<file path="config.mk">
export PLATFORM = ihp-sg13g2
export DESIGN_NAME = psg_core_flat
export DESIGN_NICKNAME = d
export VERILOG_FILES = /design/src/rtl/psg_pkg.sv /design/src/rtl/psg_if.sv /design/src/rtl/psg_tone_channel.sv /design/src/rtl/psg_core.sv /design/src/flat_wrapper.sv
export SDC_FILE = /design/constraint.sdc
export NUM_CORES = 1
export LEC_CHECK = 0
export BUFFER_PORTS_ARGS = -buffer_cell sg13g2_buf_2
export CORE_UTILIZATION = 40
export CTS_BUF_LIST = sg13g2_buf_16
export CTS_CLUSTER_SIZE = 5
export DETAILED_ROUTE_END_ITERATION = 10
export GPL_TIMING_DRIVEN = 0
export PLACE_DENSITY = 0.69
export SYNTH_ARGS = -nofsm -noshare
export SYNTH_HDL_FRONTEND = slang
export SYNTH_SLANG_ARGS = --single-unit
</file>
<file path="constraint.sdc">
create_clock -name clk -period 2.9 [get_ports clk]
set_input_delay 0.145 -clock clk [delete_from_list [all_inputs] [get_ports clk]]
set_output_delay 0.145 -clock clk [all_outputs]
set_load 0.02 [all_outputs]
</file>
<file path="src/rtl/psg_pkg.sv">
// psg_pkg: shared constants and types for the programmable sound generator.
//   ATTN_TABLE      - 8-bit attenuation-to-volume table (index 0 = loudest)
//   ADDR_FREQ/ATTN  - register-type values carried in wr_addr[0]
//   noise_rate_e    - encodings of noise control [1:0] (shift source select)
//   RST_*           - reset values of the programmable registers
//   scale_vol       - rescales a table entry to an arbitrary channel width
package psg_pkg;

    localparam logic [7:0] ATTN_TABLE [16] = '{
        8'd255, 8'd203, 8'd161, 8'd128, 8'd102, 8'd81, 8'd64, 8'd51,
        8'd40,  8'd32,  8'd26,  8'd20,  8'd16,  8'd13, 8'd10, 8'd0
    };

    localparam logic ADDR_FREQ = 1'b0;
    localparam logic ADDR_ATTN = 1'b1;

    typedef enum logic [1:0] {
        NOISE_DIV16 = 2'b00,
        NOISE_DIV32 = 2'b01,
        NOISE_DIV64 = 2'b10,
        NOISE_TONE  = 2'b11
    } noise_rate_e;

    localparam int         RST_FREQ      = 0;
    localparam logic [3:0] RST_ATTN      = 4'hF;
    localparam logic [2:0] RST_NOISE_CTL = 3'b100;

    // Full scale of the 8-bit table (255) maps to all-ones at the target width.
    function automatic logic [31:0] scale_vol(input int width, input logic [3:0] idx);
        longint full;
        full = (longint'(1) << width) - 1;
        return 32'((longint'(ATTN_TABLE[idx]) * full) / 255);
    endfunction

endpackage

</file>
<file path="src/rtl/psg_if.sv">
// psg_if: register write bus of the sound generator.
//   wr_en   - write strobe, one register write per asserted cycle
//   wr_addr - {channel, type}; type bit0: 0 = frequency/noise control, 1 = attenuation
//   wr_data - write value, LSB aligned
// Modports: master drives the bus, slave (psg_core) receives it.
interface psg_if #(
    parameter int ADDR_BITS = 3,
    parameter int FREQ_BITS = 10
);
    logic                 wr_en;
    logic [ADDR_BITS-1:0] wr_addr;
    logic [FREQ_BITS-1:0] wr_data;

    modport master (output wr_en, wr_addr, wr_data);
    modport slave  (input  wr_en, wr_addr, wr_data);
endinterface

</file>
<file path="src/rtl/psg_tone_channel.sv">
// psg_tone_channel: one square-wave tone generator advanced by the shared tick.
//   clk, reset - system clock, asynchronous active-high reset
//   tick       - prescaler tick, one clk wide
//   freq       - half-period in ticks (0 and 1 hold the output high)
//   tone       - registered square-wave output, period 2*freq ticks
module psg_tone_channel
    import psg_pkg::*;
#(
    parameter int FREQ_BITS = 10
) (
    input  logic                 clk,
    input  logic                 reset,
    input  logic                 tick,
    input  logic [FREQ_BITS-1:0] freq,
    output logic                 tone
);

    logic [FREQ_BITS-1:0] count;

    // The counter is not touched by frequency writes; a new value is picked
    // up at the next reload.
    always_ff @(posedge clk or posedge reset) begin
        if (reset) begin
            count <= '0;
            tone  <= 1'b0;
        end else if (tick) begin
            if (freq <= FREQ_BITS'(1)) begin
                count <= '0;
                tone  <= 1'b1;
            end else if (count == '0) begin
                count <= freq - FREQ_BITS'(1);
                tone  <= ~tone;
            end else begin
                count <= count - FREQ_BITS'(1);
            end
        end
    end

endmodule

</file>
<file path="src/rtl/psg_core.sv">
// psg_core: NUM_TONES square-wave channels plus one LFSR noise channel,
// per-channel attenuation and a saturating mixer.
//   clk, reset  - system clock, asynchronous active-high reset
//   bus         - psg_if.slave register write bus
//   channel_out - raw 1-bit waveforms, noise at index NUM_TONES
//   audio_out   - registered mixed sample
module psg_core
    import psg_pkg::*;
#(
    parameter int NUM_TONES           = 3,
    parameter int FREQ_BITS           = 10,
    parameter int CHANNEL_OUTPUT_BITS = 8,
    parameter int MASTER_OUTPUT_BITS  = 8,
    parameter int PRESCALE            = 16,
    parameter int LFSR_BITS           = 16,
    parameter int WHITE_TAP           = 3
) (
    input  logic                          clk,
    input  logic                          reset,
    psg_if.slave                          bus,
    output logic [NUM_TONES:0]            channel_out,
    output logic [MASTER_OUTPUT_BITS-1:0] audio_out
);

    localparam int ADDR_BITS = $clog2(NUM_TONES + 1) + 1;
    localparam int CH_BITS   = ADDR_BITS - 1;
    localparam int CW        = CHANNEL_OUTPUT_BITS;
    localparam int MW        = MASTER_OUTPUT_BITS;
    localparam int SUM_BITS  = CW + $clog2(NUM_TONES + 1);
    localparam int PS_BITS   = (PRESCALE > 1) ? $clog2(PRESCALE) : 1;
    localparam logic [LFSR_BITS-1:0] LFSR_SEED = LFSR_BITS'(1) << (LFSR_BITS - 1);

    // ---------------- prescaler ----------------
    logic [PS_BITS-1:0] ps_count;
    logic               tick;

    assign tick = (ps_count == PS_BITS'(PRESCALE - 1));

    always_ff @(posedge clk or posedge reset) begin
        if (reset) begin
            ps_count <= '0;
        end else if (tick) begin
            ps_count <= '0;
        end else begin
            ps_count <= ps_count + PS_BITS'(1);
        end
    end

    // ---------------- register file ----------------
    logic [CH_BITS-1:0]   wr_ch;
    logic                 wr_attn;
    logic [NUM_TONES:0]   hit;
    logic                 noise_wr;
    logic [FREQ_BITS-1:0] freq [NUM_TONES];
    logic [3:0]           attn [NUM_TONES+1];
    logic [2:0]           noise_ctl;

    assign wr_ch   = bus.wr_addr[ADDR_BITS-1:1];
    assign wr_attn = (bus.wr_addr[0] == ADDR_ATTN);

    // Channel indices above NUM_TONES match no hit bit and are dropped.
    always_comb begin
        hit = '0;
        for (int i = 0; i <= NUM_TONES; i++) begin
            hit[i] = bus.wr_en && (wr_ch == CH_BITS'(i));
        end
    end

    assign noise_wr = hit[NUM_TONES] && !wr_attn;

    always_ff @(posedge clk or posedge reset) begin
        if (reset) begin
            for (int i = 0; i < NUM_TONES; i++) freq[i] <= FREQ_BITS'(RST_FREQ);
            for (int i = 0; i <= NUM_TONES; i++) attn[i] <= RST_ATTN;
            noise_ctl <= RST_NOISE_CTL;
        end else begin
            for (int i = 0; i < NUM_TONES; i++) begin
                if (hit[i] && !wr_attn) freq[i] <= bus.wr_data;
            end
            for (int i = 0; i <= NUM_TONES; i++) begin
                if (hit[i] && wr_attn) attn[i] <= bus.wr_data[3:0];
            end
            if (noise_wr) noise_ctl <= bus.wr_data[2:0];
        end
    end

    // ---------------- tone channels ----------------
    logic [NUM_TONES-1:0] tone_bits;

    for (genvar g = 0; g < NUM_TONES; g++) begin : g_tone
        psg_tone_channel #(
            .FREQ_BITS (FREQ_BITS)
        ) u_tone (
            .clk   (clk),
            .reset (reset),
            .tick  (tick),
            .freq  (freq[g]),
            .tone  (tone_bits[g])
        );
    end

    // ---------------- noise channel ----------------
    // ndiv bit k toggles every 2^k ticks, so bits 4/5/6 give 16/32/64.
    logic [6:0]           ndiv;
    logic                 src;
    logic                 src_d;
    logic                 shift_ev;
    logic                 feedback;
    logic [LFSR_BITS-1:0] lfsr;

    always_comb begin
        src = 1'b0;
        case (noise_rate_e'(noise_ctl[1:0]))
            NOISE_DIV16: src = ndiv[4];
            NOISE_DIV32: src = ndiv[5];
            NOISE_DIV64: src = ndiv[6];
            NOISE_TONE:  src = tone_bits[NUM_TONES-1];
            default:     src = 1'b0;
        endcase
    end

    // Rising edge of the registered source; the shift lands one clk later.
    assign shift_ev = src && !src_d;
    assign feedback = noise_ctl[2] ? (lfsr[0] ^ lfsr[WHITE_TAP]) : lfsr[0];

    always_ff @(posedge clk or posedge reset) begin
        if (reset) begin
            ndiv  <= '0;
            src_d <= 1'b0;
            lfsr  <= LFSR_SEED;
        end else begin
            src_d <= src;
            if (noise_wr) begin
                ndiv <= '0;
                lfsr <= LFSR_SEED;
            end else begin
                if (tick) ndiv <= ndiv + 7'd1;
                if (shift_ev) lfsr <= {feedback, lfsr[LFSR_BITS-1:1]};
            end
        end
    end

    assign channel_out = {lfsr[0], tone_bits};

    // ---------------- attenuation and mixer ----------------
    logic [CW-1:0]       vol_tbl [16];
    logic [SUM_BITS-1:0] sum;

    for (genvar g = 0; g < 16; g++) begin : g_vol
        assign vol_tbl[g] = CW'(scale_vol(CW, 4'(g)));
    end

    always_comb begin
        sum = '0;
        for (int i = 0; i <= NUM_TONES; i++) begin
            if (channel_out[i]) sum = sum + SUM_BITS'(vol_tbl[attn[i]]);
        end
    end

    always_ff @(posedge clk or posedge reset) begin
        if (reset) begin
            audio_out <= '0;
        end else if (|sum[SUM_BITS-1:CW]) begin
            audio_out <= '1;
        end else begin
            audio_out <= sum[CW-1 -: MW];
        end
    end

endmodule

</file>
<file path="src/flat_wrapper.sv">
// flat-port wrapper written by rule: the top's interface ports become plain ports
module psg_core_flat import psg_pkg::*;
#(
    parameter int NUM_TONES           = 3,
    parameter int FREQ_BITS           = 10,
    parameter int CHANNEL_OUTPUT_BITS = 8,
    parameter int MASTER_OUTPUT_BITS  = 8,
    parameter int PRESCALE            = 16,
    parameter int LFSR_BITS           = 16,
    parameter int WHITE_TAP           = 3
)
  (clk, reset, channel_out, audio_out, bus_wr_en, bus_wr_addr, bus_wr_data);
  psg_if #(.ADDR_BITS((3)), .FREQ_BITS(FREQ_BITS)) bus_i ();
  input  logic clk;
  input  logic reset;
  output logic [NUM_TONES:0] channel_out;
  output logic [MASTER_OUTPUT_BITS-1:0] audio_out;
  input wire logic [$bits(bus_i.wr_en)-1:0] bus_wr_en;
  input wire logic [$bits(bus_i.wr_addr)-1:0] bus_wr_addr;
  input wire logic [$bits(bus_i.wr_data)-1:0] bus_wr_data;
  assign bus_i.wr_en = bus_wr_en;
  assign bus_i.wr_addr = bus_wr_addr;
  assign bus_i.wr_data = bus_wr_data;
  psg_core #(.NUM_TONES(NUM_TONES), .FREQ_BITS(FREQ_BITS), .CHANNEL_OUTPUT_BITS(CHANNEL_OUTPUT_BITS), .MASTER_OUTPUT_BITS(MASTER_OUTPUT_BITS), .PRESCALE(PRESCALE), .LFSR_BITS(LFSR_BITS), .WHITE_TAP(WHITE_TAP)) u_core (.clk(clk), .reset(reset), .bus(bus_i), .channel_out(channel_out), .audio_out(audio_out));
endmodule
</file>
==> run summary, run 1 <==
final routed wire length divided by cell count: 23.82 um
maximum operating frequency: 0.3169 GHz
effective utilization at floorplan: 40.83%
# placed instances: 1133
# clock sinks: 118
antenna cell count: 0
layout-stage area growth over the synthesis result: 25.77%
DR vias: 7955
total of fill cells in the finished design: 2006
ports placed on the boundary: 28
total of endpoints with negative setup slack in the final report: 8
PnR worst setup slack: -0.2560 ns
data required time at the worst endpoint: 3.05 ns
type of the setup path with the least slack: flip-flop to flip-flop
Data arrival, critical path: 3.31 ns
category of the worst setup path launch point: flip-flop
top flip-flop cell by instance count after synthesis: sg13g2_dfrbpq_1
horizontal extent of the die: 227.5 um
vias in the first global route: 7692
main area contributors after synthesis: sg13g2_dfrbpq_1 (39%), sg13g2_nand2_1 (6.3%), sg13g2_o21ai_1 (6.0%), sg13g2_mux2_1 (5.1%), sg13g2_xnor2_1 (4.9%)
run status: finished with violations
cell area after technology mapping: 14810 um2
setup repair after global routing missed its margin: yes
core region area: 36290 um2
total detailed-routing wirelength: 30040 um
Reg2Reg Depth: 23
Final #Nets: 1269
violations in the final reports: max-fanout violations, negative setup slack
Clock H-tree levels: 5
worst-case hold slack: 0.06811 ns
root buffer selected by CTS: sg13g2_buf_16
proportion of layout cells with a drive suffix above 1: 10.79%
destination of the worst register-to-register timing path: u_core.audio_out[6]
worst min-delay path endpoint: u_core.freq[18]
actual transition at the worst max-transition pin: 0.6011 ns
area share of the leading cell type in the synthesized netlist: 39.02%
Max Root-Sink Buffers: 3
DIE AREA: 51730 um2
final cell count without fillers: 1261
Die Y: 227.5 um
num tapcells: 0
final worst path period share: 108.8%
Final Hold Violating Endpoints: 0
slack of the worst reg-to-reg path: -0.26 ns
depth of the worst hold-timing path: 2
number of cells produced by synthesis: 1045
pin count of the biggest net entering global routing: 17
Slew Viols, Final: 0
HP Start: bus_wr_data[8]
kind of end point of the critical path: flip-flop
post-synthesis cell type with the largest combined area: sg13g2_dfrbpq_1
top post-synthesis cells by count: sg13g2_nand2_1 (128), sg13g2_dfrbpq_1 (118), sg13g2_o21ai_1 (98)
placer's final routability congestion estimate: 0.4389
Yosys Warn Count: 1
Leakage: 1251 nW
Worst R2R Start: u_core.attn[14]
worst-skew pair later-pin latency: 0.29 ns
Yosys cell types: 36
sequential-to-total area share from yosys stat: 39.02%
GRT Resource Usage Total: 7.749%
Detailed Route Iter0 Violations: 560
antenna violations before repair: 0
Max-slew headroom: 76.03%
grt ovf: 0
number of remaining DRC errors: 0
total negative slack for setup checks: -1.744 ns
Post-Synthesis Mean Instance Area: 14.18 um2
number of synthesized register bits: 118
clock tree from TritonCTS: built
reported max-cap violation count: 0
total half-perimeter wirelength after legalization and detailed placement: 21800 um
Net Count, Synth: 1061
time the final worst path needs with I/O delays and setup: 3.156 ns
antenna-violating nets left: 0
max-fanout violation count: 1
HP Class: input pin to flip-flop
worst IR drop on VDD: 9.870 mV
most instantiated library cell after synthesis: sg13g2_nand2_1
vias per cell: 6.308
I/O Buffers: 23
Placement Rows: 50
Worst Clk Skew: 0.01540 ns
number of buffers inserted for hold repair after clock tree synthesis: 0
Pre-antenna DRT Iters: 4
first-pass GRT wire length: 47870 um
Max Fanout on Critical Path: 7
P per Cell Area: 479.7 nW/um2
clock buffers created by TritonCTS: 49
clock transition at the registers of the reported paths: 0.02 ns
[repair_timing]
action	CTS	global route
gates resized for setup	40	22
setup buffers	54	29
pin swaps	42	41
endpoints found under the setup margin	8	8
[worst max-delay path by stage]
stage	from	end	slack (ns)
2_1_floorplan	u_core.attn[10]	u_core.audio_out[6]	0.02
3_3_place_gp	reset	u_core.attn[11]	-0.35
3_5_place_dp	u_core.attn[13]	u_core.audio_out[6]	-0.59
4_1_cts	u_core.attn[11]	u_core.audio_out[6]	-0.14
5_1_grt	u_core.attn[14]	u_core.audio_out[6]	-0.45
6_report	u_core.attn[14]	u_core.audio_out[6]	-0.26
[layout by cell type, fill, tap and decap left out, types with 48 or more instances in the layout]
| master | n |
|---|---|
| sg13g2_nor2_1 | 65 |
| sg13g2_nand2_1 | 126 |
| sg13g2_o21ai_1 | 98 |
| sg13g2_buf_1 | 182 |
| sg13g2_dfrbpq_1 | 113 |
| sg13g2_xnor2_1 | 50 |
| sg13g2_inv_1 | 52 |
| sg13g2_nand3_1 | 48 |
| sg13g2_a21oi_1 | 71 |
| sg13g2_buf_16 | 51 |
[state kept, by name, indices dropped and copies added, names as in the netlist]
signal,cells
u_core.ps_count,4
u_core.g_tone.u_tone.count,30
u_core.freq,30
u_core.g_tone.u_tone.tone,3
u_core.ndiv,7
u_core.src_d,1
u_core.audio_out,8
u_core.lfsr,16
u_core.noise_ctl,3
u_core.attn,16
[kinds of logic after synthesis]
kind of cell	count (synthesis)	share of synthesized area [%]
AND/OR/NAND/NOR	458	26.96
AO/OA/AOI/OAI	234	15.82
buffers and inverters	127	6.393
flip-flops	118	39.02
XOR/XNOR	64	6.271
multiplexers	44	5.536
[layer usage]
layer	part of all wire [%]	GRT usage, %	wire length, um	vias to the layer above
Metal1	-	-	-	4123
Metal2	55	20.30	16420	3615
Metal3	42	11.59	12480	215
Metal4	3.8	0.01691	1131	2
Metal5	0.030	0	9	-
[worst max-delay path: stages (launching register included)]
cell and delay, ns:
sg13g2_dfrbpq_1 0.17, sg13g2_buf_8 0.08, sg13g2_buf_16 0.07, sg13g2_buf_16 0.07, sg13g2_xor2_1 0.10, sg13g2_a22oi_1 0.14, sg13g2_buf_2 0.13, sg13g2_nor3_2 0.06
sg13g2_nor3_2 0.17, sg13g2_buf_2 0.15, sg13g2_nor3_2 0.05, sg13g2_or4_1 0.22, sg13g2_o21ai_1 0.10, sg13g2_a21o_1 0.16, sg13g2_xnor2_1 0.18, sg13g2_buf_2 0.16
sg13g2_nand2_1 0.07, sg13g2_mux2_2 0.17, sg13g2_a221oi_1 0.16, sg13g2_a21o_1 0.16, sg13g2_a22oi_1 0.08, sg13g2_o21ai_1 0.13, sg13g2_buf_4 0.14, sg13g2_nand4_1 0.08
[final cells by class]
cell class,count,area [um2],area share (%)
plain buffers,79,738.5,3.963
clock buffers,49,2223,11.93
inverters,43,235.9,1.266
multi-input cells,800,8190,43.96
flip-flops and latches,118,5790,31.07
repair buffers,162,1401,7.518
clock inverters,10,54.43,0.2921
[where the power goes]
group	internal [W]	switching [W]
clock	0.00245	0.000783
sequential	0.00279	0.000189
combinational	0.00128	0.00144
total	0.00652	0.00241
[through the flow]
stage / total power, W / util [%] / setup slack, ns / area [um2]
floorplan: 0.004783 / - / 0.02155 / 14810
global placement: 0.005216 / 41.40 / -0.3454 / 15020
detailed placement: 0.005290 / 42.70 / -0.5918 / 15500
CTS: 0.008786 / 50.58 / -0.1406 / 18350
global route: 0.009353 / 51.35 / -0.4540 / 18630
finish: 0.008937 / 51.35 / -0.2560 / 18630
Power figures use the tool's default switching activity.
==> inputs of run 2 (changes only) <==
--- a/config.mk
+++ b/config.mk
@@ -6,12 +6,13 @@
 export NUM_CORES = 1
 export LEC_CHECK = 0
 export BUFFER_PORTS_ARGS = -buffer_cell sg13g2_buf_2
+export CORE_MARGIN = 25
 export CORE_UTILIZATION = 40
 export CTS_BUF_LIST = sg13g2_buf_16
 export CTS_CLUSTER_SIZE = 5
 export DETAILED_ROUTE_END_ITERATION = 10
 export GPL_TIMING_DRIVEN = 0
-export PLACE_DENSITY = 0.69
+export PLACE_DENSITY = 0.67
 export SYNTH_ARGS = -nofsm -noshare
 export SYNTH_HDL_FRONTEND = slang
 export SYNTH_SLANG_ARGS = --single-unit
==> constraint.sdc (replaced) <==
create_clock -name clk -period 3.7 [get_ports clk]
set_input_delay 0.185 -clock clk [delete_from_list [all_inputs] [get_ports clk]]
set_output_delay 0.185 -clock clk [all_outputs]
set_load 0.02 [all_outputs]
==> run 2 against run 1 <==
Compared with the run above:
- the flow finishes with violations (max-fanout violations)
- clock skew up 0.0036 ns
- clock power fell by 21%
- combinational power shrank 32%
- final area down 4.5%
- wire length is 2.3% lower
- total power fell by 25%
- critical path depth fell by 1
- sequential share of layout area rose by 1.4 points
- die area up 14%
- critical path type unchanged
==> run summary, run 2 (synthesized netlist as in run 1, its figures left out) <==
run status: finished with violations
violations in the final reports: max-fanout violations
total detailed-routing wirelength: 29340 um (-2.3%)
pin count of the biggest net entering global routing: 17 (unchanged)
Detailed Route Iter0 Violations: 475 (-15%)
data required time at the worst endpoint: 3.85 ns (+0.80 ns)
GRT Resource Usage Total: 6.699% (-1.1 points)
placer's final routability congestion estimate: 0.4812 (+9.6%)
setup repair after global routing missed its margin: no
final routed wire length divided by cell count: 24.60 um (+3.3%)
HP Class: input pin to flip-flop
portion of total power attributed to sequential cells: 34.7% (+1.3 points)
proportion of layout cells with a drive suffix above 1: 8.131% (-2.7 points)
number of remaining DRC errors: 0 (unchanged)
Reg2Reg Depth: 22 (-4.3%)
Worst R2R Start: u_core.attn[14]
core region area: 36290 um2 (unchanged)
max-fanout violation count: 1 (unchanged)
clock network power share: 37.9% (+1.7 points)
total length of routed Metal3 wires: 12510 um (+0.25%)
maximum operating frequency: 0.2946 GHz (-7.0%)
Metal4 WL: 947 um (-16%)
Slew Viols, Final: 0 (unchanged)
Metal2 wire length: 15880 um (-3.3%)
clock transition at the registers of the reported paths: 0.02 ns (about the same)
clock buffers created by TritonCTS: 49 (unchanged)
slack of the worst reg-to-reg path: 0.31 ns (+0.56 ns)
worst min-delay path endpoint: u_core.freq[28]
leading cell types in the layout, fill and taps excluded: sg13g2_buf_1 (133), sg13g2_nand2_1 (128), sg13g2_dfrbpq_1 (118)
destination of the worst register-to-register timing path: u_core.audio_out[3]
Final Hold Violating Endpoints: 0 (unchanged)
root buffer selected by CTS: sg13g2_buf_16
worst-skew pair later-pin latency: 0.29 ns (about the same)
actual transition at the worst max-transition pin: 0.5953 ns (-0.005794 ns)
first-pass GRT wire length: 46850 um (-2.1%)
type of the setup path with the least slack: flip-flop to flip-flop
num tapcells: 0 (unchanged)
number of buffers inserted for hold repair after clock tree synthesis: 0 (unchanged)
Die Y: 242.5 um (+6.6%)
antenna cell count: 0 (unchanged)
fraction of Metal3 tracks used by global routing: 10.23% (-1.4 points)
worst-case hold slack: 0.1056 ns (+0.03749 ns)
# clock sinks: 118 (unchanged)
Max Root-Sink Buffers: 3 (unchanged)
registers with the most flip-flops: u_core.freq x30, u_core.g_tone.u_tone.count x30
vias in the first global route: 7477 (-2.8%)
Final #Nets: 1201 (-5.4%)
horizontal extent of the die: 242.5 um (+6.6%)
vias per cell: 6.407 (+1.6%)
fraction of power spent switching nets: 26.81% (-0.18 points)
clock tree from TritonCTS: built
HP Start: bus_wr_data[8]
total negative slack for setup checks: 0 ns (+1.744 ns)
antenna-violating nets left: 0 (unchanged)
antenna violations before repair: 0 (unchanged)
I/O Buffers: 23 (unchanged)
Worst Clk Skew: 0.01904 ns (+0.003643 ns)
busiest metal layer after global routing: Metal2
total half-perimeter wirelength after legalization and detailed placement: 22270 um (+2.1%)
kind of end point of the critical path: flip-flop
Max Fanout on Critical Path: 8 (+1)
Final Core Density: 49.03% (-2.3 points)
Placement Rows: 50 (unchanged)
final worst path period share: 91.73% (-17 points)
reported max-cap violation count: 0 (unchanged)
combinational cell fraction of total power: 27.4% (-3.0 points)
internal power contribution: 0.004915 W (-25%)
Max-slew headroom: 76.26% (+0.23 points)
layout-stage area growth over the synthesis result: 20.09%
GR Metal4 Demand/Resource: 0.1189% (+0.10 points)
DIE AREA: 58780 um2 (+14%)
Net Sw Power: 0.001801 W (-25%)
ports placed on the boundary: 28 (unchanged)
time the final worst path needs with I/O delays and setup: 3.394 ns (+0.2380 ns)
depth of the worst hold-timing path: 2 (unchanged)
DR vias: 7643 (-3.9%)
grt ovf: 0 (unchanged)
total of endpoints with negative setup slack in the final report: 0 (-8)
P per Cell Area: 377.6 nW/um2 (-21%)
Design Power: 0.006718 W (-25%)
effective utilization at floorplan: 40.83% (unchanged)
Leakage: 1280 nW (+2.3%)
Pre-antenna DRT Iters: 4 (unchanged)
worst IR drop on VDD: 5.871 mV (-41%)
Data arrival, critical path: 3.55 ns (+0.24 ns)
category of the worst setup path launch point: flip-flop
most common cell after layout, fill and taps aside: sg13g2_buf_1
fraction of Metal2 tracks used by global routing: 17.20% (-3.1 points)
Clock H-tree levels: 5 (unchanged)
==> run 2: critical path, cell delays in order (launching register included) <==
cell             delay [ns]
sg13g2_dfrbpq_1        0.17
sg13g2_buf_4           0.09
sg13g2_buf_2           0.09
sg13g2_buf_1           0.17
sg13g2_xor2_1          0.15
sg13g2_a22oi_1         0.13
sg13g2_o21ai_1         0.12
sg13g2_buf_2           0.10
sg13g2_buf_1           0.15
sg13g2_nor4_1          0.08
sg13g2_or4_1           0.24
sg13g2_nor4_2          0.18
sg13g2_xnor2_1         0.18
sg13g2_nand2_1         0.12
sg13g2_or2_1           0.10
sg13g2_nand4_1         0.22
sg13g2_mux2_2          0.22
sg13g2_a221oi_1        0.18
sg13g2_a21o_1          0.17
sg13g2_a22oi_1         0.08
sg13g2_o21ai_1         0.12
sg13g2_buf_4           0.13
sg13g2_nand3_1         0.07
==> run 2: layout make-up <==
class | instances | area, um2
Buffer | 84 | 711.2
Clock buffer | 49 | 2223
Clock inverter | 10 | 54.43
Fill cell | 2098 | 18500
Inverter | 43 | 235.9
Multi-Input combinational cell | 800 | 8098
Sequential cell | 118 | 5781
Timing Repair Buffer | 89 | 687.7
==> run 2: power by group through the flow <==
stage               Sequential (W)  Combinational [W]  Clock (W)
global placement           0.00235            0.00174          0
CTS                        0.00233            0.00183    0.00256
detailed placement         0.00234            0.00181          0
floorplan                  0.00233            0.00141          0
global route               0.00236            0.00204    0.00263
finish                     0.00233            0.00184    0.00255
==> run 2: metal layers <==
metal   vias up  part of all wire [%]
Metal4        2                   3.2
Metal2     3496                    54
Metal5        -                 0.024
Metal1     3979                     -
Metal3      166                    43
==> run 2: worst max path at each step <==
stage | depth (start not counted) | start | end | slack, ns
after CTS | 22 | u_core.attn[14] | u_core.audio_out[3] | 0.21
after floorplan | 21 | u_core.attn[10] | u_core.audio_out[6] | 0.82
after global placement | 2 | reset | u_core.attn[10] | 0.41
after global routing | 22 | u_core.attn[10] | u_core.audio_out[3] | 0.01
final | 22 | u_core.attn[14] | u_core.audio_out[3] | 0.31
after detailed placement | 22 | u_core.attn[14] | u_core.audio_out[3] | 0.22
==> run 2: per-stage QoR <==
| stage | cells | area, um2 | setup WS, ns |
|---|---|---|---|
| 2_1_floorplan | 1045 | 14810 | 0.8215 |
| 3_3_place_gp | 1068 | 15020 | 0.4081 |
| 3_5_place_dp | 1133 | 15500 | 0.2240 |
| 4_1_cts | 1192 | 17770 | 0.2058 |
| 5_1_grt | 1193 | 17790 | 0.01036 |
| 6_report | 1193 | 17790 | 0.3060 |
==> run 2: timing repair <==
action | CTS | global route
setup endpoints to repair | 0 | 7
gates resized for setup | 0 | 1
setup buffers | 0 | 1
==> inputs of run 3 (changes only) <==
--- a/config.mk
+++ b/config.mk
@@ -12,7 +12,7 @@
 export CTS_CLUSTER_SIZE = 5
 export DETAILED_ROUTE_END_ITERATION = 10
 export GPL_TIMING_DRIVEN = 0
-export PLACE_DENSITY = 0.67
+export PLACE_DENSITY = 0.62
 export SYNTH_ARGS = -nofsm -noshare
 export SYNTH_HDL_FRONTEND = slang
 export SYNTH_SLANG_ARGS = --single-unit
==> run 3 against run 2 <==
Compared with the run above:
- the run still ends with max-fanout violations unresolved
- flip-flop and latch count stayed put
- setup slack got worse by 0.022 ns
- final area is 0.13% higher
- register-to-register slack got worse by 0.02 ns
- combinational power barely moved
- clock skew decreased by 0.014 ns
- sequential power about the same
- sequential share of layout area about the same
- critical endpoint is now u_core.audio_out[6]
- largest cell class unchanged
==> run summary, run 3 (synthesized netlist as in run 1, its figures left out) <==
run status: finished with violations
violations in the final reports: max-fanout violations
worst IR drop on VDD: 6.760 mV (+15%)
Max-slew headroom: 73.83% (-2.4 points)
Detailed Route Iter0 Violations: 387 (-19%)
antenna violations before repair: 0 (unchanged)
proportion of layout cells with a drive suffix above 1: 8.194% (+0.063 points)
post-placement setup slack: 0.2403 ns (+0.01632 ns)
type of the setup path with the least slack: flip-flop to flip-flop
clock transition at the registers of the reported paths: 0.02 ns (about the same)
total of fill cells in the finished design: 2125 (+1.3%)
antenna-violating nets left: 0 (unchanged)
root buffer selected by CTS: sg13g2_buf_16
Max Fanout on Critical Path: 8 (unchanged)
antenna cell count: 0 (unchanged)
core region area: 36290 um2 (unchanged)
DR vias: 7621 (-0.29%)
Die Y: 242.5 um (unchanged)
setup repair after global routing missed its margin: no
leading cell types in the layout, fill and taps excluded: sg13g2_buf_1 (135), sg13g2_nand2_1 (128), sg13g2_dfrbpq_1 (118)
Metal4 WL: 1041 um (+9.9%)
vias in the first global route: 7520 (+0.58%)
Final #Nets: 1204 (+0.25%)
most common cell after layout, fill and taps aside: sg13g2_buf_1
P per Cell Area: 377.0 nW/um2 (-0.15%)
# placed instances: 1134 (+0.088%)
reported max-cap violation count: 0 (unchanged)
Leakage: 1271 nW (-0.71%)
Final Hold Violating Endpoints: 0 (unchanged)
worst-skew pair later-pin latency: 0.29 ns (about the same)
Clock H-tree levels: 5 (unchanged)
placer's final routability congestion estimate: 0.4796 (-0.33%)
Slew Viols, Final: 0 (unchanged)
data required time at the worst endpoint: 3.86 ns (about the same)
maximum operating frequency: 0.2927 GHz (-0.65%)
PnR worst setup slack: 0.2839 ns (-0.02212 ns)
final cell count without fillers: 1196 (+0.25%)
effective utilization at floorplan: 40.83% (unchanged)
total half-perimeter wirelength after legalization and detailed placement: 22810 um (+2.4%)
actual transition at the worst max-transition pin: 0.6562 ns (+0.06083 ns)
ports placed on the boundary: 28 (unchanged)
layout-stage area growth over the synthesis result: 20.25%
total length of routed Metal3 wires: 12600 um (+0.73%)
DIE AREA: 58780 um2 (unchanged)
registers with the most flip-flops: u_core.freq x30, u_core.g_tone.u_tone.count x30
num tapcells: 0 (unchanged)
kind of end point of the critical path: flip-flop
# clock sinks: 118 (unchanged)
clock tree from TritonCTS: built
Worst Clk Skew: 0.005528 ns (-0.01351 ns)
grt ovf: 0 (unchanged)
first-pass GRT wire length: 47400 um (+1.2%)
Max Root-Sink Buffers: 3 (unchanged)
final worst path period share: 92.33% (+0.60 points)
pin count of the biggest net entering global routing: 17 (unchanged)
GRT Resource Usage Total: 6.771% (+0.072 points)
max-fanout violation count: 1 (unchanged)
number of remaining DRC errors: 0 (unchanged)
Data arrival, critical path: 3.57 ns (+0.02 ns)
total of endpoints with negative setup slack in the final report: 0 (unchanged)
Pre-antenna DRT Iters: 5 (+1)
HP Class: input pin to flip-flop
Placement Rows: 50 (unchanged)
clock buffers created by TritonCTS: 49 (unchanged)
vias per cell: 6.372 (-0.54%)
total detailed-routing wirelength: 29690 um (+1.2%)
horizontal extent of the die: 242.5 um (unchanged)
I/O Buffers: 23 (unchanged)
final routed wire length divided by cell count: 24.82 um (+0.91%)
number of buffers inserted for hold repair after clock tree synthesis: 0 (unchanged)
category of the worst setup path launch point: flip-flop
total negative slack for setup checks: 0 ns (unchanged)
time the final worst path needs with I/O delays and setup: 3.416 ns (+0.02212 ns)
Metal2 wire length: 16050 um (+1.0%)
[run 3: changes by cell type in the layout (fill, tap and decap cells not counted)]
cell | before | now
sg13g2_buf_2 | 32 | 33
sg13g2_buf_1 | 133 | 135
[run 3: final timing paths]
check	to	cells after the start	startpoint	slack [ns]
min in group asynchronous	u_core.audio_out[7]	3	reset	0.34
min	u_core.freq[27]	2	bus_wr_data[7]	0.11
max	u_core.audio_out[6]	21	u_core.attn[12]	0.28
max in group asynchronous	u_core.lfsr[1]	6	reset	2.61
min reg2reg	u_core.ps_count[1]	1	u_core.ps_count[1]	0.28
max reg2reg	u_core.audio_out[6]	21	u_core.attn[12]	0.28
[run 3: final cells by class]
type	count	area [um2]	area share, %
flip-flops and latches	118	5781	32.45
plain buffers	84	711.2	3.993
clock buffers	49	2223	12.48
repair buffers	92	711.2	3.993
multi-input cells	800	8098	45.46
inverters	43	235.9	1.324
clock inverters	10	54.43	0.3056
[run 3: metal layers]
layer | GRT usage (%) | up-vias | share of wire, %
Metal1 | - | 3991 | -
Metal2 | 17.35 | 3459 | 54
Metal3 | 10.40 | 171 | 42
Metal4 | 0.08918 | 0 | 3.5
Metal5 | 0 | - | 0
[run 3: stage by stage]
| step | hold slack (ns) | util [%] | power, W | area [um2] |
|---|---|---|---|---|
| after floorplan | 0.2590 | - | 0.003749 | 14810 |
| after global placement | 0.2701 | 41.40 | 0.004095 | 15020 |
| after detailed placement | 0.2751 | 42.72 | 0.004147 | 15500 |
| after CTS | 0.09376 | 49.00 | 0.006709 | 17780 |
| after global routing | 0.08835 | 49.09 | 0.007028 | 17810 |
| final | 0.1108 | 49.09 | 0.006716 | 17810 |
[run 3: report_power, final]
part	internal (W)	switching, W
Sequential	0.00219	0.000145
Clock	0.00192	0.000622
Combinational	0.000815	0.00102
Total	0.00492	0.00179
[run 3: what timing repair did]
| item | CTS | global route |
|---|---|---|
| gates resized for setup | 0 | 1 |
| setup endpoints to repair | 0 | 7 |
| setup buffers | 0 | 3 |
[run 3: critical path: stages, from the launching register on]
cell	delay [ns]
sg13g2_dfrbpq_1	0.17
sg13g2_buf_2	0.09
sg13g2_buf_4	0.10
sg13g2_buf_1	0.15
sg13g2_nor2b_1	0.14
sg13g2_o21ai_1	0.14
sg13g2_or2_1	0.18
sg13g2_o21ai_1	0.11
sg13g2_a221oi_1	0.15
sg13g2_a221oi_1	0.34
sg13g2_nand3_1	0.19
sg13g2_a22oi_1	0.11
sg13g2_buf_4	0.13
sg13g2_or4_1	0.09
sg13g2_nand4_1	0.23
sg13g2_mux2_2	0.22
sg13g2_a221oi_1	0.17
sg13g2_a21o_1	0.17
sg13g2_a22oi_1	0.08
sg13g2_o21ai_1	0.12
sg13g2_buf_4	0.13
sg13g2_nand4_1	0.07
